`src/rtl/scan_loader_if.sv`:
```
// scan_loader_if: byte stream, scan chain and readback signals of scan_loader
//   start/abort/busy/done : pass control and status
//   in_data/in_valid/in_ready : byte stream into the loader
//   scan_in/scan_en/scan_out : memory scan chain
//   rb_data/rb_valid : bytes displaced from the chain
interface scan_loader_if;
  logic start, abort, busy, done;
  logic [7:0] in_data;
  logic in_valid, in_ready;
  logic scan_in, scan_en, scan_out;
  logic [7:0] rb_data;
  logic rb_valid;
  modport slave(
    input start, abort, in_data, in_valid, scan_out,
    output busy, done, in_ready, scan_in, scan_en, rb_data, rb_valid
  );
  modport master(
    output start, abort, in_data, in_valid, scan_out,
    input busy, done, in_ready, scan_in, scan_en, rb_data, rb_valid
  );
endinterface

```
`src/rtl/scan_loader.sv`:
```
// scan_loader: serialises LEN bytes MSB-first into a memory scan chain, returning displaced bytes
//   clk   : clock, rising edge
//   reset : asynchronous active-high reset
//   bus   : scan_loader_if.slave (control, byte stream, scan chain, readback)
module scan_loader #(
  parameter int LEN = 64
) (
  input logic clk,
  input logic reset,
  scan_loader_if.slave bus
);
  localparam int CW = $clog2(LEN + 1);
  localparam logic [CW-1:0] LAST = CW'(LEN - 1);
  typedef enum logic [1:0] {IDLE, LOAD, SHIFT, DONE} state_t;
  state_t state, state_nx;
  logic [7:0] tx_sr;
  logic [6:0] rx_sr;
  logic [2:0] bit_cnt;
  logic [CW-1:0] byte_cnt;
  logic byte_end, last_byte, hs;
  assign byte_end = state == SHIFT && bit_cnt == 3'd7;
  assign last_byte = byte_cnt == LAST;
  assign bus.busy = state != IDLE;
  assign bus.done = state == DONE;
  assign bus.scan_en = state == SHIFT;
  assign bus.scan_in = bus.scan_en & tx_sr[7];
  // the next byte is requested in the final shift cycle so consecutive bytes stream without a bubble
  assign bus.in_ready = state == LOAD || (byte_end && !last_byte);
  assign hs = bus.in_valid && bus.in_ready;
  always_comb begin
    state_nx = state;
    if (bus.abort) state_nx = IDLE;
    else
      case (state)
        IDLE:    state_nx = bus.start ? LOAD : IDLE;
        LOAD:    state_nx = hs ? SHIFT : LOAD;
        SHIFT:   state_nx = !byte_end ? SHIFT : last_byte ? DONE : hs ? SHIFT : LOAD;
        default: state_nx = IDLE;
      endcase
  end
  always_ff @(posedge clk or posedge reset)
    if (reset) state <= IDLE;
    else state <= state_nx;
  always_ff @(posedge clk or posedge reset)
    if (reset) begin
      tx_sr <= '0;
      rx_sr <= '0;
      bit_cnt <= '0;
      byte_cnt <= '0;
      bus.rb_data <= '0;
      bus.rb_valid <= 1'b0;
    end else begin
      bus.rb_valid <= 1'b0;
      if (bus.abort) begin
        bit_cnt <= '0;
        byte_cnt <= '0;
      end else begin
        if (state == SHIFT) begin
          tx_sr <= {tx_sr[6:0], 1'b0};
          rx_sr <= {rx_sr[5:0], bus.scan_out};
          bit_cnt <= bit_cnt + 3'd1;
        end
        if (byte_end) begin
          byte_cnt <= byte_cnt + 1'b1;
          bus.rb_data <= {rx_sr, bus.scan_out};
          bus.rb_valid <= 1'b1;
        end
        if (hs) begin
          tx_sr <= bus.in_data;
          bit_cnt <= '0;
        end
        if (state == DONE) byte_cnt <= '0;
      end
    end
endmodule

```
`src/flat_wrapper.sv`:
```
// flat-port wrapper written by rule: the top's interface ports become plain ports
module scan_loader_flat 
#(
  parameter int LEN = 64
)
  (clk, reset, bus_start, bus_abort, bus_in_data, bus_in_valid, bus_scan_out, bus_busy, bus_done, bus_in_ready, bus_scan_in, bus_scan_en, bus_rb_data, bus_rb_valid);
  scan_loader_if bus_i ();
  input logic clk;
  input logic reset;
  input wire logic [$bits(bus_i.start)-1:0] bus_start;
  input wire logic [$bits(bus_i.abort)-1:0] bus_abort;
  input wire logic [$bits(bus_i.in_data)-1:0] bus_in_data;
  input wire logic [$bits(bus_i.in_valid)-1:0] bus_in_valid;
  input wire logic [$bits(bus_i.scan_out)-1:0] bus_scan_out;
  output wire logic [$bits(bus_i.busy)-1:0] bus_busy;
  output wire logic [$bits(bus_i.done)-1:0] bus_done;
  output wire logic [$bits(bus_i.in_ready)-1:0] bus_in_ready;
  output wire logic [$bits(bus_i.scan_in)-1:0] bus_scan_in;
  output wire logic [$bits(bus_i.scan_en)-1:0] bus_scan_en;
  output wire logic [$bits(bus_i.rb_data)-1:0] bus_rb_data;
  output wire logic [$bits(bus_i.rb_valid)-1:0] bus_rb_valid;
  assign bus_i.start = bus_start;
  assign bus_i.abort = bus_abort;
  assign bus_i.in_data = bus_in_data;
  assign bus_i.in_valid = bus_in_valid;
  assign bus_i.scan_out = bus_scan_out;
  assign bus_busy = bus_i.busy;
  assign bus_done = bus_i.done;
  assign bus_in_ready = bus_i.in_ready;
  assign bus_scan_in = bus_i.scan_in;
  assign bus_scan_en = bus_i.scan_en;
  assign bus_rb_data = bus_i.rb_data;
  assign bus_rb_valid = bus_i.rb_valid;
  scan_loader #(.LEN(LEN)) u_core (.clk(clk), .reset(reset), .bus(bus_i));
endmodule
```
`config.mk`:
```
export PLATFORM = ihp-sg13g2
export DESIGN_NAME = scan_loader_flat
export DESIGN_NICKNAME = d
export VERILOG_FILES = /design/src/rtl/scan_loader_if.sv /design/src/rtl/scan_loader.sv /design/src/flat_wrapper.sv
export SDC_FILE = /design/constraint.sdc
export NUM_CORES = 1
export LEC_CHECK = 0
export ABC_AREA = 0
export BUFFER_PORTS_ARGS = -buffer_cell sg13g2_buf_2
export CORE_ASPECT_RATIO = 1.1
export CORE_UTILIZATION = 35
export CTS_CLUSTER_SIZE = 6
export DETAILED_ROUTE_END_ITERATION = 7
export PLACE_DENSITY = 0.57
export SYNTH_ARGS = -nofsm -noshare
export SYNTH_HDL_FRONTEND = slang
export SYNTH_SLANG_ARGS = --single-unit
```
`constraint.sdc`:
```
create_clock -name clk -period 1.9 [get_ports clk]
set_input_delay 0.38 -clock clk [delete_from_list [all_inputs] [get_ports clk]]
set_output_delay 0.38 -clock clk [all_outputs]
set_load 0.01 [all_outputs]
```
==> results of run 1 <==
[cells by family (layout without fill, tap and decap cells)]
group,after synthesis,after routing,share of synthesized area
AO/OA/AOI/OAI,14,14,0.05721
XOR/XNOR,10,10,0.04768
buffers and inverters,24,67,0.05304
flip-flops,36,36,0.5793
multiplexers,16,16,0.09535
AND/OR/NAND/NOR,57,57,0.1675
[power by group]
part / switching, µW / internal, µW / total (µW)
Clock: 177 / 180 / 356
Combinational: 58.2 / 58.2 / 116
Sequential: 35.0 / 1140 / 1170
Total: 270 / 1380 / 1650
[sequential cells by signal (all words and copies together), names as in the netlist]
| signal | cells |
|---|---|
| u_core.state | 2 |
| u_core.rx_sr | 7 |
| u_core.byte_cnt | 7 |
| u_core.bit_cnt | 3 |
| u_core.bus.rb_valid | 1 |
| u_core.tx_sr | 8 |
| u_core.bus.rb_data | 8 |
[critical path: stages (launching register included)]
cell	delay, ps
dfrbpq_1	240
nand2b_1	250
inv_2	160
nand2_1	120
o21ai_1	150
buf_2	120
[cell usage after synthesis]
library cell / count / area [µm²]
dfrbpq_1: 36 / 1764
nor2_1: 21 / 152.4
inv_1: 19 / 103.4
mux2_1: 16 / 290.3
xnor2_1: 8 / 116.1
a221oi_1: 7 / 101.6
nand2_1: 7 / 50.80
nor3_1: 5 / 45.36
nand2b_1: 4 / 36.29
nor4_1: 4 / 43.55
buf_4: 3 / 43.55
nand4_1: 3 / 32.66
o21ai_1: 3 / 27.22
a21oi_1: 2 / 18.14
and2_1: 2 / 18.14
nand3_1: 2 / 18.14
nand3b_1: 2 / 25.40
or2_1: 2 / 18.14
xor2_1: 2 / 29.03
a21o_1: 1 / 12.70
a21oi_2: 1 / 14.52
and3_1: 1 / 12.70
buf_1: 1 / 7.258
inv_2: 1 / 7.258
nand2_2: 1 / 10.89
nor2b_1: 1 / 9.072
nor4_2: 1 / 21.77
or4_1: 1 / 14.52
[metal layers]
metal	wire [µm]	global-route usage	up-vias
Metal5	0	0	-
Metal2	2647	0.1162	520
Metal4	138	0.0005809	0
Metal1	-	-	645
Metal3	2381	0.07638	16
[stage by stage]
stage,utilization,total power [µW],setup slack [ps],std cells
5_1_grt,0.4124,1713,124.4,200
2_1_floorplan,-,1256,686.9,157
3_5_place_dp,0.3941,1302,425.2,187
6_report,0.4124,1645,269.2,200
3_3_place_gp,0.3941,1294,511.2,187
4_1_cts,0.4124,1659,260.3,200
[final timing paths]
check                                startpoint            endpoint  slack, ps  cells after the start
worst max-delay path            u_core.state[0]        bus_in_ready        270                      5
worst min-delay path            u_core.tx_sr[6]     u_core.tx_sr[7]        300                      2
worst max register to register  u_core.state[0]     u_core.tx_sr[4]        430                      5
worst min register to register  u_core.tx_sr[6]     u_core.tx_sr[7]        300                      2
max in group asynchronous                 reset  u_core.byte_cnt[2]       1110                      3
min in group asynchronous                 reset     u_core.state[0]        510                      2
[layout make-up]
cell class | instances | area [µm²]
clock inverters | 4 | 21.77
clock buffers | 9 | 130.6
fillers | 529 | 4904
multi-input cells | 97 | 1119
inverters | 20 | 110.7
repair buffers | 34 | 295.7
flip-flops and latches | 36 | 1764
==> results.py, run 1 <==
metrics = {
    "worst_setup_path": {
        "cp-start-kind": "flop",
        "worstSetupPathType": "reg -> out",
        "end_kind": "output port",
        "cp_max_fo": 8,
        "critPathRequiredTime_ps": 1520,
        "arrival_ps": 1250,
    },
    "outcome": {
        "status": "finished clean",
    },
    "placement": {
        "io_buffers": 27,
        "place_hpwl_um": 4025,
        "placed_area_um2": 3290,
        "gp_congestion": 0.4992,
    },
    "sta": {
        "period_share": 0.8583,
        "rsz0062_at_grt": "false",
        "finalCriticalPeriod_ps": 1631,
        "fmaxAchievable_mhz": 613.2,
        "whs_ps": 296.8,
        "hold_violations": 0,
        "slew_headroom": 0.8406,
        "setup_viol": 0,
        "worst_pin_slew_ps": 399.7,
        "drv_fanout": 0,
        "skew_ps": 5.127,
        "drv_slew": 0,
        "tns_ps": 0,
    },
    "routing": {
        "drt_iter0_markers": 77,
        "ant_nets": 0,
        "viasPerCell": 5.905,
        "post_drt_wl_per_cell_um": 25.83,
        "vias": 1181,
        "remaining_drc_errors": 0,
        "finalWirelength_um": 5166,
        "dr.pass1.iters": 4,
    },
    "clock_network": {
        "post-cts-setup-buffers": 0,
        "h-tree-depth": 3,
        "clock-root-buffer": "buf_4",
        "cts_inserted_buffers": 9,
        "clock_latency_ps": 220,
        "hold_buffers": 0,
        "clockBufferDepth": 2,
        "cts_sinks": 36,
        "cts_resized": 0,
        "cts_tree": "done",
        "clkTransAtPathRegs_ps": 40,
    },
    "finish": {
        "area_delta_synth_final_pct": 13.05,
        "layout_commonest_cell": "dfrbpq_1",
        "nNetsFinal": 212,
        "drive_gt1_frac": 0.2000,
        "fin_area_um2": 3442,
        "final_cell_mix": "36 x dfrbpq_1, 27 x buf_2, 23 x inv_1, 21 x nor2_1, 16 x mux2_1",
        "antenna_cells": 0,
    },
    "synthesis": {
        "ys_ff_latch": 36,
        "yosys_warnings": 1,
        "ys_types": 28,
        "netlist_area_um2": 3045,
        "syn-num-nets": 171,
        "seq_area_frac_synth": 0.5793,
        "syn_area_per_cell_um2": 19.39,
        "syn_inst": 157,
    },
    "die": {
        "taps": 0,
        "core_area_um2": 8346,
        "rows": 25,
        "die_height_um": 132.8,
        "dieArea_um2": 16460,
        "initial_utilization": 0.3648,
        "ios": 28,
        "die_w_um": 123.9,
    },
    "pwr": {
        "p_per_area_nw_per_um2": 477.9,
        "leakage_uw": 0.3194,
        "ir_worst_vdd_v": 0.002656,
    },
    "global_route": {
        "grtUsageTotal": 0.04694,
        "grt_pass1_wl_um": 8316,
        "grt_max_degree": 9,
        "first_global_vias": 1339,
        "overflow": 0,
        "grt_antenna_before_repair": 0,
    },
    "flow_run": {
        "drv_cap": 0,
    },
    "min_path": {
        "hold_path_class": "reg -> reg",
    },
}
Note: power is estimated with default switching activity, not from simulation.
==> inputs of run 2 (changes only) <==
--- a/config.mk
+++ b/config.mk
@@ -11,7 +11,6 @@
 export CORE_UTILIZATION = 35
 export CTS_CLUSTER_SIZE = 6
 export DETAILED_ROUTE_END_ITERATION = 7
-export PLACE_DENSITY = 0.57
 export SYNTH_ARGS = -nofsm -noshare
 export SYNTH_HDL_FRONTEND = slang
 export SYNTH_SLANG_ARGS = --single-unit
==> results.py, run 2 (synthesis gave the netlist of run 1 again) <==
metrics = {
    "die": {
        "taps": 0,
        "die_w_um": 123.9,
        "dieArea_um2": 16460,
        "rows": 25,
        "ios": 28,
        "core_area_um2": 8346,
        "initial_utilization": 0.3648,
        "die_height_um": 132.8,
    },
    "worst_setup_path": {
        "arrival_ps": 1220,
        "critPathRequiredTime_ps": 1520,
        "cp-start-kind": "flop",
        "cp_max_fo": 8,
        "reg2reg_to": "u_core.tx_sr[5]",
        "r2r_setup_slack_ps": 460,
        "critical_path.endpoint": "bus_in_ready",
        "end_kind": "output port",
        "r2r_cells": 5,
        "crit_start": "u_core.state[0]",
        "worstSetupPathType": "reg -> out",
        "reg2reg_from": "u_core.state[0]",
    },
    "routing": {
        "ant_nets": 0,
        "wl_metal3_um": 2165,
        "post_drt_wl_per_cell_um": 23.84,
        "vias": 1148,
        "viasPerCell": 5.740,
        "drt_iter0_markers": 58,
        "drt-metal2-wl_um": 2493,
        "remaining_drc_errors": 0,
        "metal4_length_um": 108,
        "finalWirelength_um": 4767,
        "dr.pass1.iters": 4,
    },
    "pwr": {
        "p_int_uw": 1375,
        "leakage_uw": 0.3159,
        "clkPwrFrac": 0.217,
        "p_sw_frac": 0.1620,
        "combPwrFrac": 0.068,
        "ir_worst_vdd_v": 0.007880,
        "p_sw_uw": 265.9,
        "p_per_area_nw_per_um2": 476.8,
        "pwr-share-seq": 0.714,
    },
    "finish": {
        "area_delta_synth_final_pct": 13.05,
        "antenna_cells": 0,
        "n_fill_cell": 527,
        "nNetsFinal": 212,
        "layout_commonest_cell": "dfrbpq_1",
        "reg.largest.list": "u_core.bus.rb_data (8), u_core.tx_sr (8)",
        "fin_area_um2": 3442,
        "drive_gt1_frac": 0.2000,
        "final_cell_mix": "36 x dfrbpq_1, 27 x buf_2, 23 x inv_1, 21 x nor2_1, 16 x mux2_1",
    },
    "global_route": {
        "overflow": 0,
        "grt_max_degree": 9,
        "grt_pass1_wl_um": 7725,
        "first_global_vias": 1245,
        "grtUsageTotal": 0.04317,
        "grt_antenna_before_repair": 0,
    },
    "clock_network": {
        "clock_latency_ps": 220,
        "clock-root-buffer": "buf_4",
        "post-cts-setup-buffers": 0,
        "clockBufferDepth": 2,
        "cts_tree": "done",
        "cts_inserted_buffers": 9,
        "h-tree-depth": 3,
        "cts_resized": 0,
        "clkTransAtPathRegs_ps": 40,
        "hold_buffers": 0,
        "cts_sinks": 36,
    },
    "sta": {
        "setup_viol": 0,
        "hold_violations": 0,
        "finalCriticalPeriod_ps": 1602,
        "whs_ps": 300.9,
        "skew_ps": 6.041,
        "drv_slew": 0,
        "worst_pin_slew_ps": 400.9,
        "slew_headroom": 0.8401,
        "worst_slack_ps": 298.0,
        "tns_ps": 0,
        "rsz0062_at_grt": "false",
        "drv_fanout": 0,
        "period_share": 0.8432,
        "fmaxAchievable_mhz": 624.2,
    },
    "min_path": {
        "worstHoldStart": "u_core.tx_sr[3]",
        "hold_path_class": "reg -> reg",
    },
    "placement": {
        "place_ws_ps": 469.3,
        "place_hpwl_um": 3638,
        "io_buffers": 27,
        "gp_congestion": 0.4851,
        "placed_area_um2": 3290,
    },
    "outcome": {
        "status": "finished clean",
    },
    "flow_run": {
        "drv_cap": 0,
    },
}
run 2: layer usage:
layer	vias up	track usage	share of wire
Metal1	642	-	-
Metal2	488	0.1107	0.52
Metal3	18	0.06785	0.45
Metal4	0	0	0.023
Metal5	-	0	0
run 2: area by class of cell:
class	instances	area [µm²]	share of cell area
Inverter	20	110.7	0.03216
Clock inverter	4	21.77	0.006326
Timing Repair Buffer	34	295.7	0.08593
Clock buffer	9	130.6	0.03795
Multi-Input combinational cell	97	1119	0.3252
Sequential cell	36	1764	0.5124
run 2: how the worst min path moves through the flow:
stage	to	slack, ps	cells after the start
after floorplan	u_core.tx_sr[7]	280	2
after global placement	u_core.tx_sr[5]	290	2
after detailed placement	u_core.tx_sr[4]	290	2
after CTS	u_core.tx_sr[5]	300	2
after global routing	u_core.state[0]	300	2
final	u_core.tx_sr[4]	300	2
run 2: stage by stage:
stage / power [µW] / std cells / utilization
after detailed placement: 1299 / 187 / 0.3941
final: 1641 / 200 / 0.4124
after floorplan: 1256 / 157 / -
after global placement: 1295 / 187 / 0.3941
after CTS: 1657 / 200 / 0.4124
after global routing: 1710 / 200 / 0.4124
run 2: power by group through the flow:
stage / clock, µW / sequential [µW] / combinational (µW)
floorplan: 0 / 1170 / 83.1
global placement: 0 / 1180 / 111
detailed placement: 0 / 1180 / 115
CTS: 370 / 1170 / 114
global route: 402 / 1180 / 128
finish: 357 / 1170 / 112
run 2: critical path, cell delays in order (launching register included):
cell	delay, ps
dfrbpq_1	240
nand2b_1	240
inv_2	140
nand2_1	110
o21ai_1	150
buf_2	120
==> inputs of run 3 (changes only) <==
==> constraint.sdc (replaced) <==
create_clock -name clk -period 1.4 [get_ports clk]
set_input_delay 0.28 -clock clk [delete_from_list [all_inputs] [get_ports clk]]
set_output_delay 0.28 -clock clk [all_outputs]
set_load 0.01 [all_outputs]
==> results.py, run 3 (synthesis gave the netlist of run 1 again) <==
metrics = {
    "pwr": {
        "ir_worst_vdd_v": 0.005258,
        "power_uw": 2229,
        "p_per_area_nw_per_um2": 638.1,
        "leakage_uw": 0.3174,
    },
    "placement": {
        "dp.cells": 190,
        "io_buffers": 27,
        "place_hpwl_um": 3625,
        "placed_area_um2": 3329,
        "gp_congestion": 0.4855,
    },
    "die": {
        "taps": 0,
        "die_w_um": 123.9,
        "die_height_um": 132.8,
        "rows": 25,
        "core_area_um2": 8346,
        "dieArea_um2": 16460,
        "initial_utilization": 0.3648,
        "ios": 28,
    },
    "clock_network": {
        "clockBufferDepth": 2,
        "clock_latency_ps": 230,
        "clkTransAtPathRegs_ps": 40,
        "cts_sinks": 36,
        "cts_inserted_buffers": 9,
        "cts_tree": "done",
        "h-tree-depth": 3,
        "hold_buffers": 0,
        "clock-root-buffer": "buf_4",
    },
    "worst_setup_path": {
        "critPathRequiredTime_ps": 1470,
        "crit_slowest_cell": "dfrbpq_1",
        "r2r_cells": 6,
        "cp-start-kind": "flop",
        "cp_common_cell": "buf_1",
        "cp_max_fo": 8,
        "arrival_ps": 1340,
        "worstSetupPathType": "reg -> reg",
        "cp_cell_sequence": "nand3_1 -> nor4_2 -> buf_1 -> o21ai_1 -> buf_1 -> a221oi_1",
        "end_kind": "flop",
        "critPathMaxStageDelay_ps": 220,
    },
    "global_route": {
        "grtUsageTotal": 0.04391,
        "grt_pass1_wl_um": 7804,
        "metal2_usage": 0.1168,
        "gr-usage-metal3": 0.06593,
        "grtUsagemetal4": 0,
        "grt_antenna_before_repair": 0,
        "overflow": 0,
        "first_global_vias": 1239,
        "grt_max_degree": 9,
        "top_usage_layer": "Metal2",
    },
    "finish": {
        "reg.largest.list": "u_core.bus.rb_data (8), u_core.tx_sr (8)",
        "n_fill_cell": 517,
        "fin_area_um2": 3493,
        "area_delta_synth_final_pct": 14.72,
        "layout_commonest_cell": "dfrbpq_1",
        "seqCellArea_um2": 1764,
        "antenna_cells": 0,
        "final_cell_mix": "36 x dfrbpq_1, 28 x buf_2, 23 x inv_1, 21 x nor2_1, 16 x mux2_1",
        "drive_gt1_frac": 0.2108,
        "nNetsFinal": 216,
        "layoutNonFillerInstCount": 204,
        "multi_input_comb_area_um2": 1123,
    },
    "sta": {
        "period_share": 0.9063,
        "finalCriticalPeriod_ps": 1269,
        "whs_ps": 208.1,
        "rsz0062_at_grt": "false",
        "drv_fanout": 0,
        "fmaxAchievable_mhz": 788.1,
        "worst_pin_slew_ps": 216.2,
        "slew_headroom": 0.9138,
        "tns_ps": 0,
        "hold_violations": 0,
        "drv_slew": 0,
        "setup_viol": 0,
        "skew_ps": 4.803,
    },
    "routing": {
        "post_drt_wl_per_cell_um": 23.31,
        "vias": 1164,
        "drt_iter0_markers": 78,
        "ant_nets": 0,
        "dr.pass1.iters": 4,
        "finalWirelength_um": 4756,
        "viasPerCell": 5.706,
        "remaining_drc_errors": 0,
    },
    "flow_run": {
        "drv_cap": 0,
    },
    "min_path": {
        "min_path_cells": 2,
        "hold_path_class": "in -> reg",
    },
    "outcome": {
        "status": "finished clean",
    },
}
## run 3: cell count changes in the layout (fill, tap and decap cells not counted), sizes merged
cell	delta
buf	+4
## run 3: report_power, final
part           switching, µW  internal, µW
registers               41.8          1540
logic                   81.4          83.0
clock network            235           244
## run 3: worst paths after layout
| check | slack, ps | from | to |
|---|---|---|---|
| worst max-delay path | 130 | u_core.byte_cnt[1] | u_core.tx_sr[1] |
| worst min-delay path | 210 | bus_abort | u_core.state[0] |
| worst max register to register | 130 | u_core.byte_cnt[1] | u_core.tx_sr[1] |
| worst min register to register | 300 | u_core.tx_sr[6] | u_core.tx_sr[7] |
| max in group asynchronous | 710 | reset | u_core.byte_cnt[2] |
| min in group asynchronous | 400 | reset | u_core.bus.rb_data[0] |
## run 3: repair_timing
action | 4_1_cts | 5_1_grt
gates resized for setup | 0 | 1
endpoints found under the setup margin | 1 | 1
pin swaps | 1 | 0
setup buffers | 1 | 0
## run 3: worst max-delay path: cells and delay by family (launching register included)
family	cells	cell delay, ps
AO/OA/AOI/OAI	2	280
AND/OR/NAND/NOR	2	310
flip-flops	1	220
buffers and inverters	2	300
## run 3: area by class of cell
| class | count | share of cell area |
|---|---|---|
| clock inverter | 4 | 0.006234 |
| sequential | 36 | 0.5049 |
| timing repair buffer | 38 | 0.09818 |
| inverter | 20 | 0.03169 |
| clock buffer | 9 | 0.03740 |
| multi-input combinational | 97 | 0.3216 |
## run 3: through the flow
stage            util  setup slack, ps
4_1_cts        0.4180            43.99
3_3_place_gp   0.3989            133.3
2_1_floorplan       -            286.9
3_5_place_dp   0.3989            111.1
6_report       0.4185            131.2
5_1_grt        0.4185            3.634
## run 3: layer usage
metal | vias to the layer above | routed length (µm)
Metal5 | - | 0
Metal4 | 0 | 113
Metal2 | 495 | 2592
Metal3 | 22 | 2049
Metal1 | 647 | -
